### config.mk
export PLATFORM = ihp-sg13g2
export DESIGN_NAME = mem_port_arbiter
export DESIGN_NICKNAME = d
export VERILOG_FILES = /design/src/rtl/mem_port_arbiter_pkg.sv /design/src/rtl/mem_port_arbiter_starve_ctr.sv /design/src/rtl/mem_port_arbiter.sv
export SDC_FILE = /design/constraint.sdc
export NUM_CORES = 1
export LEC_CHECK = 0
export BUFFER_PORTS_ARGS = -buffer_cell sg13g2_buf_2
export CORE_UTILIZATION = 44
export CTS_CLUSTER_DIAMETER = 80
export DETAILED_ROUTE_END_ITERATION = 12
export PLACE_DENSITY = 0.85
export REMOVE_ABC_BUFFERS = 1
export SKIP_CTS_REPAIR_TIMING = 1
export SLEW_MARGIN = 20
export SYNTH_ARGS = -nofsm -noshare
export SYNTH_HDL_FRONTEND = slang
export SYNTH_SLANG_ARGS = --single-unit
### constraint.sdc
create_clock -name clk -period 2.8 [get_ports clk]
set_clock_uncertainty 0.15 [all_clocks]
set_input_delay 0.56 -clock clk [delete_from_list [all_inputs] [get_ports clk]]
set_output_delay 0.56 -clock clk [all_outputs]
set_load 0.01 [all_outputs]
### src/rtl/mem_port_arbiter_pkg.sv
// Shared types for the IF/MEM memory port arbiter.
// Holds FSM state, owner encoding and the registered port request.
package core;

    localparam int ARB_AW = 32;
    localparam int ARB_DW = 32;
    localparam int ARB_BW = ARB_DW / 8;

    typedef enum logic [1:0] {
        ARB_IDLE,
        ARB_REQ,
        ARB_WAIT
    } arb_state_t;

    typedef enum logic {
        OWN_IF,
        OWN_DM
    } arb_owner_t;

    typedef struct packed {
        logic              we;
        logic [ARB_BW-1:0] be;
        logic [ARB_AW-1:0] addr;
        logic [ARB_DW-1:0] wdata;
    } mem_port_req_t;

endpackage

### src/rtl/mem_port_arbiter_starve_ctr.sv
// Counts MEM wins while IF waits; forces an IF win at the limit.
// Only instantiated when ARB_STARVE_GUARD_EN is defined.
module arb_starve_ctr #(
    parameter int unsigned LIMIT = 4
) (
    input  logic clk,
    input  logic rst,
    input  logic arb,
    input  logic if_req,
    input  logic if_win,
    output logic force_if
);

    localparam int W = $clog2(LIMIT + 1);

    logic [W-1:0] cnt_q;

    always_ff @(posedge clk or posedge rst) begin
        if (rst) begin
            cnt_q <= '0;
        end else if (arb) begin
            if (if_win || !if_req) begin
                cnt_q <= '0;
            end else if (cnt_q != W'(LIMIT)) begin
                cnt_q <= cnt_q + W'(1);
            end
        end
    end

    assign force_if = if_req && (cnt_q == W'(LIMIT));

endmodule

### src/rtl/mem_port_arbiter.sv
// Shares one memory port between fetch and load/store, one txn at a time.
// Optional IF starvation guard: define ARB_STARVE_GUARD_EN.
module mem_port_arbiter
    import core::*;
#(
    parameter int ADDR_WIDTH   = 32,
    parameter int DATA_WIDTH   = 32,
    parameter int STARVE_LIMIT = 4
) (
    input  logic                    clk,
    input  logic                    rst,
    input  logic                    if_req_i,
    input  logic [ADDR_WIDTH-1:0]   if_addr_i,
    input  logic                    if_flush_i,
    output logic                    if_gnt_o,
    output logic                    if_rvalid_o,
    output logic [DATA_WIDTH-1:0]   if_rdata_o,
    input  logic                    dm_req_i,
    input  logic                    dm_we_i,
    input  logic [DATA_WIDTH/8-1:0] dm_be_i,
    input  logic [ADDR_WIDTH-1:0]   dm_addr_i,
    input  logic [DATA_WIDTH-1:0]   dm_wdata_i,
    output logic                    dm_gnt_o,
    output logic                    dm_rvalid_o,
    output logic [DATA_WIDTH-1:0]   dm_rdata_o,
    output logic                    mem_req_o,
    output logic                    mem_we_o,
    output logic [DATA_WIDTH/8-1:0] mem_be_o,
    output logic [ADDR_WIDTH-1:0]   mem_addr_o,
    output logic [DATA_WIDTH-1:0]   mem_wdata_o,
    input  logic                    mem_gnt_i,
    input  logic                    mem_rvalid_i,
    input  logic [DATA_WIDTH-1:0]   mem_rdata_i,
    output logic                    busy_o
);

    localparam int BE_W = DATA_WIDTH / 8;

    arb_state_t    state_q, state_d;
    arb_owner_t    owner_q, owner_d;
    logic          drop_q, drop_d;
    mem_port_req_t req_q, req_d;

    logic own_if;
    logic flush_hit;
    logic arb_en;
    logic if_wins;
    logic force_if;
    logic mask_if;

    assign own_if    = (owner_q == OWN_IF);
    assign flush_hit = if_flush_i && own_if && (state_q != ARB_IDLE);
    assign arb_en    = (if_req_i || dm_req_i) &&
                       ((state_q == ARB_IDLE) ||
                        ((state_q == ARB_WAIT) && mem_rvalid_i));
    assign if_wins   = force_if || !dm_req_i;

`ifdef ARB_STARVE_GUARD_EN
    arb_starve_ctr #(
        .LIMIT (STARVE_LIMIT)
    ) u_starve (
        .clk      (clk),
        .rst      (rst),
        .arb      (arb_en),
        .if_req   (if_req_i),
        .if_win   (if_wins),
        .force_if (force_if)
    );
`else
    assign force_if = 1'b0 && (STARVE_LIMIT != 0);
`endif

    always_comb begin
        state_d = state_q;
        owner_d = owner_q;
        drop_d  = drop_q;
        req_d   = req_q;
        if (flush_hit) drop_d = 1'b1;
        unique case (state_q)
            ARB_IDLE: drop_d = 1'b0;
            ARB_REQ: begin
                if (mem_gnt_i) state_d = ARB_WAIT;
            end
            ARB_WAIT: begin
                if (mem_rvalid_i) begin
                    state_d = ARB_IDLE;
                    drop_d  = 1'b0;
                end
            end
            default: state_d = ARB_IDLE;
        endcase
        // A finishing response and a new winner share the same cycle
        if (arb_en) begin
            state_d = ARB_REQ;
            drop_d  = 1'b0;
            if (if_wins) begin
                owner_d = OWN_IF;
                req_d   = '{we:    1'b0,
                            be:    '1,
                            addr:  ARB_AW'(if_addr_i),
                            wdata: '0};
            end else begin
                owner_d = OWN_DM;
                req_d   = '{we:    dm_we_i,
                            be:    ARB_BW'(dm_be_i),
                            addr:  ARB_AW'(dm_addr_i),
                            wdata: ARB_DW'(dm_wdata_i)};
            end
        end
    end

    always_ff @(posedge clk or posedge rst) begin
        if (rst) begin
            state_q <= ARB_IDLE;
            owner_q <= OWN_IF;
            drop_q  <= 1'b0;
            req_q   <= '0;
        end else begin
            state_q <= state_d;
            owner_q <= owner_d;
            drop_q  <= drop_d;
            req_q   <= req_d;
        end
    end

    // Same-cycle flush already counts as dropped
    assign mask_if = drop_q || if_flush_i;

    assign mem_req_o   = (state_q == ARB_REQ);
    assign mem_we_o    = req_q.we;
    assign mem_be_o    = BE_W'(req_q.be);
    assign mem_addr_o  = ADDR_WIDTH'(req_q.addr);
    assign mem_wdata_o = DATA_WIDTH'(req_q.wdata);

    assign if_gnt_o    = mem_gnt_i && (state_q == ARB_REQ) &&
                         own_if && !mask_if;
    assign dm_gnt_o    = mem_gnt_i && (state_q == ARB_REQ) && !own_if;
    assign if_rvalid_o = mem_rvalid_i && (state_q == ARB_WAIT) &&
                         own_if && !mask_if;
    assign dm_rvalid_o = mem_rvalid_i && (state_q == ARB_WAIT) && !own_if;
    assign if_rdata_o  = mem_rdata_i;
    assign dm_rdata_o  = mem_rdata_i;

    assign busy_o = (state_q != ARB_IDLE);

endmodule

Word-level counts from Yosys, hierarchy flattened. Cells that the tools add are included.

Input bits: 140. Logic and storage cells: 41. Flip-flop bits (word level): 73.

Muxes and demuxes: 10. Eq/ne operators: 5. Reduce and logical (&&, ||, !) cells: 18. Bitwise operators: 1.

Operators by type and width (count): $mux 69 (1); $logic_and 1x1->1 (11); $mux 2 (3); $pmux 2 s3 (1); $mux 1 (4); $logic_or 1x1->1 (3); $ne 3x1->1 const B (1); $ne 3x3->1 const B (1); $reduce_and 3->1 (1); $eq 2x1->1 const B (1); $eq 2x2->1 const B (1); $logic_not 2->1 (1); $ne 2x2->1 const B (1); $pmux 1 s2 (1); $reduce_bool 2->1 (1); $logic_not 1->1 (1); $not 1->1 (1).

Longest topological paths before layout. Gate-level depths: netlist of the first run.

Depth after elaboration: 7. Mapped depth: 5. Gate-level depth less buffers: 3.

Least setup slack after synthesis of the first run. Ideal clock, no wire load.

Path type: in2out. From: in mem_rvalid_i. To: out if_rvalid_o. Path slack: 1.253 ns. Stages: 2. Data required time: 2.090 ns. Arrival time: 0.837 ns. Cells stage by stage: nand3_1 > nor4_1.

Word-level cells in the longest chain between the ends: 3.

RTL lines: start, declared (line mem_port_arbiter.sv:32) `input logic mem_rvalid_i,`; $logic_and 1x1->1 (2 in a row) (line mem_port_arbiter.sv:138) `assign if_rvalid_o = mem_rvalid_i && (state_q == ARB_WAIT) &&`; $logic_and 1x1->1 (line mem_port_arbiter.sv:139) `own_if && !mask_if;`; end, declared (line mem_port_arbiter.sv:16) `output logic if_rvalid_o,`.

No other way between the ends.

Worst setup path in the final report of the first run.
From: reg state_q[0]. To: out if_rvalid_o.

Word-level cells in the longest chain between the ends: 4.

RTL lines: start, declared (line mem_port_arbiter.sv:39) `arb_state_t state_q, state_d;`; start signal, assigned (line mem_port_arbiter.sv:119) `state_q <= state_d;`; $eq 2x2->1 (line mem_port_arbiter.sv:138); $logic_and 1x1->1 (2 in a row) (line mem_port_arbiter.sv:138); $logic_and 1x1->1 (line mem_port_arbiter.sv:139).

No other way between the ends.

==> results.tsv, run 1 <==
metric	value	unit
clkPwrFrac	0.174	
outcome	finished, violations left	
clk_pin_slew_worst_paths	0.03	ns
yosysUniqueCellTypes	21	
wl	18.0	mm
cts-root-buf	buf_4	
p_switching	1.03	mW
nFillCells	748	
antenna_found_initial	0	
p_total	4.13	mW
combPwrFrac	0.288	
pwr_density_cell	501	nW/um^2
seqPwrFrac	0.538	
switching_share	0.251	
ys_top_cells_by_area	dfrbpq_1, mux2_1, buf_1	
grt_pass1_wl	25.0	mm
hold_depth	2	
tightest_slew	0.252	ns
route.metal4.wl	207	um
final-seq-area	3580	sq um
die_x	157	um
fmax	525	MHz
r2r_start	state_q[0]	
dieArea	24700	sq um
dr_wl_metal3	8.29	mm
leakage	432	nW
critPathMaxFanout	7	
ys_top_cells_by_count	dfrbpq_1, buf_1, mux2_1	
peakVddDrop	5340	uV
rsz0062_at_grt	no	
num_io_pins	279	
hold_end	mem_wdata_o[12]	
rows	31	
path_class	reg -> out	
multi_input_area	2040	sq um
finalSetupTns	0	ns
hp-start	mem_wdata_o[12]	
clk_latency	0.33	ns
ys_ff_latch	73	
synth_warnings	1	
drive_above_1_share	0.390	
vias_per_cell	5.74	
worstSetupEndpointType	output port	
start_util	0.461	
first_iter_violations	75	
grtUsagemetal3	0.161	
drv_fanout	1	
grt_usage	0.0950	
drtAntennaViolNets	0	
clock_sinks	73	
path_cells	inv_1, buf_1, nand3_1, nor4_1, buf_2	
metal2_length	8.45	mm
synth_flop_cell	dfrbpq_1	
worstHoldPathType	reg -> reg	
critPathMaxStageDelay	0.20	ns
final_cells	518	
cp_slowest_cell	dfrbpq_1	
synth_top_area_frac	0.545	
internal_power	3.09	mW
worstPathArrival	1.19	ns
taps	0	
metal4_usage	0	
core-area	14200	sq um
hold_slack	0.148	ns
cts.path.max_buffers	2	
cap_violations	0	
period_share	0.680	
finalHoldViolCount	0	
fin_crit	1.90	ns
r2r_end	mem_addr_o[0]	
grt_pass1_vias	3276	
synth_most_common_cell	dfrbpq_1	
netlist_area	6560	sq um
die_h	157	um
h-tree-depth	4	
reg2reg_depth	7	
cts_made_buffers	17	
grt_overflow_total	0	
yosys.area.top_type	dfrbpq_1	
startpoint_type	register	
grt_busiest_layer	Metal2	
place.gp.congestion	0.564	
use_metal2	0.199	
nNetsFinal	653	
syn2layout_area_growth	25.7	%
dp_hpwl	15.2	mm
seq_area_frac_synth	0.545	
slew_violations	0	
cts_tree	done	
r2r_slack	1.16	ns
drc	0	
violations	max-fanout violations	
cp.required	2.09	ns
portBuffers	182	
dr.pass1.iters	6	
synthCells	356	
grt_max_degree	17	
relSlewSlack	0.900	
antennaDiodeCount	0	
dpl.cell_count	494	
wl_per_cell	34.7	um
final-setup-viol-count	0	
postSynthAreaPerCell	18.4	sq um
num_vias	2972	
area by class of cell:
class,instances,area share
Inverter,45,0.0297
Sequential cell,73,0.434
Multi-Input combinational cell,152,0.247
Clock inverter,7,0.00462
Clock buffer,17,0.0475
Timing Repair Buffer,224,0.238
state kept, by name, indices dropped and copies added, names as in the netlist:
name         count
mem_be_o         4
drop_q           1
mem_addr_o      32
owner_q          1
state_q          2
mem_wdata_o     32
mem_we_o         1
power groups by stage:
stage	registers (mW)	logic, mW	clock network (mW)
6_report	2.22	1.19	0.717
5_1_grt	2.26	1.30	0.782
2_1_floorplan	2.29	0.511	0
3_5_place_dp	2.23	1.20	0
4_1_cts	2.22	1.21	0.733
3_3_place_gp	2.22	1.17	0
metrics by stage:
step	utilization	worst slack, ns	area (sq um)
2_1_floorplan	-	0.611	5860
3_5_place_dp	0.549	0.839	7820
4_1_cts	0.579	0.855	8250
6_report	0.579	0.896	8250
5_1_grt	0.579	0.714	8250
3_3_place_gp	0.549	0.898	7820
worst max path at each step:
stage                          start  slack [ns]       endpoint
after floorplan                  rst        0.61         drop_q
after global placement      dm_req_i        0.90  mem_addr_o[0]
after detailed placement    dm_req_i        0.84  mem_addr_o[0]
after CTS                 state_q[0]        0.85    if_rvalid_o
after global routing      state_q[0]        0.71    if_rvalid_o
final                     state_q[0]        0.90    if_rvalid_o
cells by family after synthesis:
kind of cell / count (synthesis) / synth area share
muxes: 64 / 0.177
AOI/OAI and AO/OA: 42 / 0.0597
and+or+nand+nor: 46 / 0.0735
buffers and inverters: 131 / 0.145
DFF: 73 / 0.545
critical path: cells and delay by family (launching register included):
family / cells / cell delay, ns
buf+inv: 3 / 0.41
simple gates: 2 / 0.26
flops: 1 / 0.20
cell usage in the layout (no fill, tap or decap), drive strengths merged:
master,Yosys,routed
a21o,1,1
a21oi,2,2
a22oi,4,4
and3,2,2
buf,86,241
dfrbpq,73,73
inv,45,52
mux2,64,64
nand2,1,1
nand2b,1,1
nand3,2,2
nand4,33,33
nor2,2,2
nor2b,1,1
nor4,2,2
o21ai,35,35
or2,2,2
routing by layer:
| metal | up-vias | part of all wire |
|---|---|---|
| Metal3 | 69 | 0.46 |
| Metal5 | - | 0.058 |
| Metal2 | 1354 | 0.47 |
| Metal1 | 1521 | - |
| Metal4 | 28 | 0.012 |
No activity file was read; power rests on OpenSTA's default activity.
==> run 2, diff against run 1 <==
Settings changed: CORE_UTILIZATION 44 to 39, PLACE_DENSITY 0.85 to 0.8.
Clock period 2.8 ns to 1.7 ns, I/O delays scaled along.
==> results.tsv, run 2 (synthesis results as in run 1) <==
metric	value	unit	change
outcome	finished, violations left		
violations	max-fanout violations		
fin_crit	1.60	ns	
worstSetupEndpointType	output port		
critPathMaxFanout	3		-4
pwr_density_cell	815	nW/um^2	+63%
cp_slowest_cell	dlygate4sd3_1		
grt_pass1_vias	3286		+0.31%
final-setup-viol-count	0		unchanged
h-tree-depth	4		unchanged
peakVddDrop	15200	uV	+180%
grt_max_degree	17		unchanged
antennaDiodeCount	0		unchanged
clk_pin_slew_worst_paths	0.03	ns	about the same
dpl.cell_count	502		+1.6%
die_h	165	um	+4.8%
num_vias	3096		+4.2%
drive_above_1_share	0.392		+0.00249
path_depth	5		unchanged
first_iter_violations	136		+81%
cts-root-buf	buf_4		
reg2reg_depth	6		-1
final_cells	530		+2.3%
start_util	0.407		-0.0537
period_share	0.938		
slew_violations	0		unchanged
pre_cts_ws	0.176	ns	-0.663 ns
syn2layout_area_growth	28.7	%	
cts.path.max_buffers	2		unchanged
place.gp.congestion	0.570		+1.0%
fmax	627	MHz	
clock_sinks	73		unchanged
die_x	165	um	+4.8%
taps	0		unchanged
vias_per_cell	5.84		+1.8%
critPathMaxStageDelay	0.35	ns	+0.15 ns
final_cell_mix	buf_2, dfrbpq_1, mux2_1		
final_common_cell	buf_2		
cpMostUsedCell	buf_2		
rows	33		+6.5%
startpoint_type	input pin		
drc	0		unchanged
drv_fanout	1		unchanged
setup_ws	0.105	ns	-0.791 ns
grt_pass1_wl	24.7	mm	-1.4%
cp_top_family	buffers and inverters		
hold_depth	3		+1
r2r_slack	0.35	ns	-0.81 ns
hp-start	dm_wdata_i[7]		
tightest_slew	0.244	ns	-0.00811 ns
hold_end	mem_wdata_o[7]		
antenna_found_initial	0		unchanged
dp_hpwl	14.9	mm	-2.3%
grt_overflow_total	0		unchanged
wl	18.0	mm	-0.16%
hold_slack	0.0327	ns	-0.115 ns
r2r_start	state_q[1]		
path_cells	dlygate4sd3_1, buf_2, nand2_1, nor4_1, buf_2		
cp.required	1.21	ns	-0.88 ns
nFillCells	892		+19%
multi_input_area	2040	sq um	unchanged
cap_violations	0		unchanged
finalHoldViolCount	0		unchanged
nNetsFinal	665		+1.8%
relSlewSlack	0.903		+0.00324
critical_path.startpoint	mem_gnt_i		
worstPathArrival	1.11	ns	-0.08 ns
portBuffers	182		unchanged
grt_usage	0.0858		-0.00919
core-area	16100	sq um	+13%
finalSetupTns	0	ns	unchanged
num_io_pins	279		unchanged
r2r_end	mem_wdata_o[17]		
dieArea	27100	sq um	+9.9%
worst-path-buf-inv	3		unchanged
cts_made_buffers	17		unchanged
cts_tree	done		
path_class	in -> out		
leakage	541	nW	+25%
worstHoldPathType	in -> reg		
wl_per_cell	33.9	um	-2.4%
drtAntennaViolNets	0		unchanged
dr.pass1.iters	4		-2
final-seq-area	3580	sq um	unchanged
clk_latency	0.33	ns	about the same
rsz0062_at_grt	no		
## run 2: cell count changes in the layout (fill, tap and decap cells not counted), sizes merged
cell,delta
dlygate4sd3,+4
buf,+8
## run 2: power breakdown
group / switching [mW] / total (mW) / internal (mW)
combinational: 0.995 / 2.05 / 1.06
clock: 0.460 / 1.18 / 0.721
sequential: 0.259 / 3.65 / 3.39
## run 2: layer usage
metal / up-vias / GRT usage / wire (um)
Metal2: 1480 / 0.185 / 8710
Metal3: 53 / 0.147 / 8440
Metal4: 16 / 0.000169 / 141
Metal5: - / 0.0127 / 675
Metal1: 1547 / - / -
## run 2: layout make-up
| cell class | instances | share of cell area |
|---|---|---|
| clock buffer | 17 | 0.0464 |
| clock inverter | 7 | 0.00451 |
| inverter | 45 | 0.0290 |
| sequential | 73 | 0.424 |
| timing repair buffer | 236 | 0.255 |
| multi-input combinational | 152 | 0.241 |
## run 2: per-stage QoR
stage / total power [mW] / util / area (sq um)
CTS: 6.92 / 0.520 / 8380
finish: 6.88 / 0.524 / 8440
floorplan: 4.62 / - / 5860
global route: 7.22 / 0.524 / 8440
detailed placement: 5.73 / 0.493 / 7950
global placement: 5.67 / 0.493 / 7950
## run 2: worst min-delay path, cell delays in order
cell	delay [ns]
buf_2	0.06
nand4_1	0.04
o21ai_1	0.04
## run 2: worst max path at each step
stage	to	slack [ns]
final	if_gnt_o	0.10
after floorplan	drop_q	-0.27
after CTS	if_rvalid_o	0.07
after detailed placement	mem_wdata_o[17]	0.18
after global placement	mem_addr_o[2]	0.21
after global routing	if_rvalid_o	0.006
==> run 3, diff against run 2 <==
Settings changed: CORE_UTILIZATION 39 to 47, PLACE_DENSITY 0.8 to 0.9.
Clock period 1.7 ns to 2.05 ns, I/O delays scaled along.
==> results.tsv, run 3 (synthesis results as in run 1) <==
metric	value	unit	change
placed_cell_area	7850	sq um	-1.2%
postLayoutCoreUtil	0.621		+0.0965
place.gp.congestion	0.586		+2.9%
drc	0		unchanged
grt_pass1_wl	25.8	mm	+4.6%
worstSetupEndpointType	output port		
fin_area	8280	sq um	-2.0%
cts-root-buf	buf_4		
antenna_found_initial	0		unchanged
peakVddDrop	14800	uV	-2.6%
r2r_end	mem_addr_o[30]		
grt_overflow_total	0		unchanged
worstPathArrival	1.06	ns	-0.05 ns
nNetsFinal	655		-1.5%
taps	0		unchanged
cp.required	1.49	ns	+0.28 ns
core-area	13300	sq um	-17%
cts_tree	done		
finalSetupTns	0	ns	unchanged
dr.pass1.iters	4		unchanged
clk_latency	0.32	ns	about the same
drtAntennaViolNets	0		unchanged
dp_hpwl	15.3	mm	+3.2%
hold_depth	2		-1
h-tree-depth	4		unchanged
rows	30		-9.1%
rsz0062_at_grt	no		
grt_max_degree	17		unchanged
final_cell_mix	buf_2, dfrbpq_1, mux2_1		
worstHoldPathType	in -> reg		
reg2reg_depth	5		-1
drive_above_1_share	0.392		about the same
final_common_cell	buf_2		
r2r_start	state_q[0]		
portBuffers	182		unchanged
fmax	618	MHz	
antennaDiodeCount	0		unchanged
leakage	377	nW	-30%
r2r_slack	0.70	ns	+0.35 ns
hold_end	state_q[0]		
violations	max-fanout violations		
clock_sinks	73		unchanged
wl	18.0	mm	+0.39%
die_x	153	um	-7.0%
startpoint_type	register		
dieArea	23500	sq um	-14%
final-setup-viol-count	0		unchanged
slew_violations	0		unchanged
syn2layout_area_growth	26.2	%	
period_share	0.789		
cap_violations	0		unchanged
grt_usage	0.104		+0.0178
num_io_pins	279		unchanged
tightest_slew	0.255	ns	+0.0110 ns
hp-start	mem_gnt_i		
vias_per_cell	5.81		-0.61%
die_h	153	um	-7.0%
wl_per_cell	34.7	um	+2.3%
outcome	finished, violations left		
path_class	reg -> out		
finalHoldViolCount	0		unchanged
start_util	0.492		+0.0847
num_vias	3019		-2.5%
pwr_density_cell	682	nW/um^2	-16%
cts_made_buffers	17		unchanged
drv_fanout	1		unchanged
fin_crit	1.62	ns	
grt_pass1_vias	3262		-0.73%
first_iter_violations	146		+7.4%
critPathMaxFanout	4		+1
relSlewSlack	0.898		-0.00439
cts.path.max_buffers	2		unchanged
clk_pin_slew_worst_paths	0.03	ns	about the same
run 3: cell count changes in the layout (fill, tap and decap cells not counted):
cell,delta
dlygate4sd3_1,-4
buf_8,-3
buf_1,-2
buf_4,-1
run 3: report_power, final:
group	total, mW	switching, mW	internal [mW]
clock	0.976	0.379	0.597
combinational	1.64	0.810	0.830
sequential	3.03	0.218	2.81
run 3: metal layers:
metal | up-vias | wire, um | global-route usage
Metal2 | 1362 | 8020 | 0.219
Metal1 | 1533 | - | -
Metal4 | 23 | 619 | 0.00448
Metal3 | 101 | 8320 | 0.171
Metal5 | - | 1070 | 0.0224
run 3: worst max-delay path, cell delays in order, from the launching register on:
cell	delay, ns
dfrbpq_1	0.21
nor2b_1	0.16
nand2_1	0.12
nor4_1	0.12
buf_2	0.12
run 3: worst max path at each step:
stage	cells past startpoint	end	slack (ns)	start
after floorplan	1	drop_q	0.01	rst
after global placement	6	mem_addr_o[13]	0.37	dm_req_i
after detailed placement	6	mem_addr_o[21]	0.33	dm_req_i
after CTS	4	if_gnt_o	0.43	state_q[0]
after global routing	4	if_rvalid_o	0.32	state_q[0]
final	4	if_gnt_o	0.43	state_q[0]
run 3: metrics by stage:
| stage | std cells | hold WS [ns] | power (mW) | worst slack [ns] |
|---|---|---|---|---|
| final | 520 | 0.0878 | 5.65 | 0.433 |
| after detailed placement | 496 | 0.140 | 4.71 | 0.334 |
| after floorplan | 270 | 0.123 | 3.83 | 0.0110 |
| after CTS | 520 | 0.0724 | 5.69 | 0.431 |
| after global routing | 520 | 0.0661 | 5.94 | 0.322 |
| after global placement | 496 | 0.133 | 4.64 | 0.372 |
run 3: final cells by class:
| class | count | area [sq um] |
|---|---|---|
| fillers | 676 | 5060 |
| clock buffers | 17 | 392 |
| repair buffers | 226 | 1990 |
| multi-input cells | 152 | 2040 |
| flip-flops and latches | 73 | 3580 |
| clock inverters | 7 | 38.1 |
| inverters | 45 | 245 |
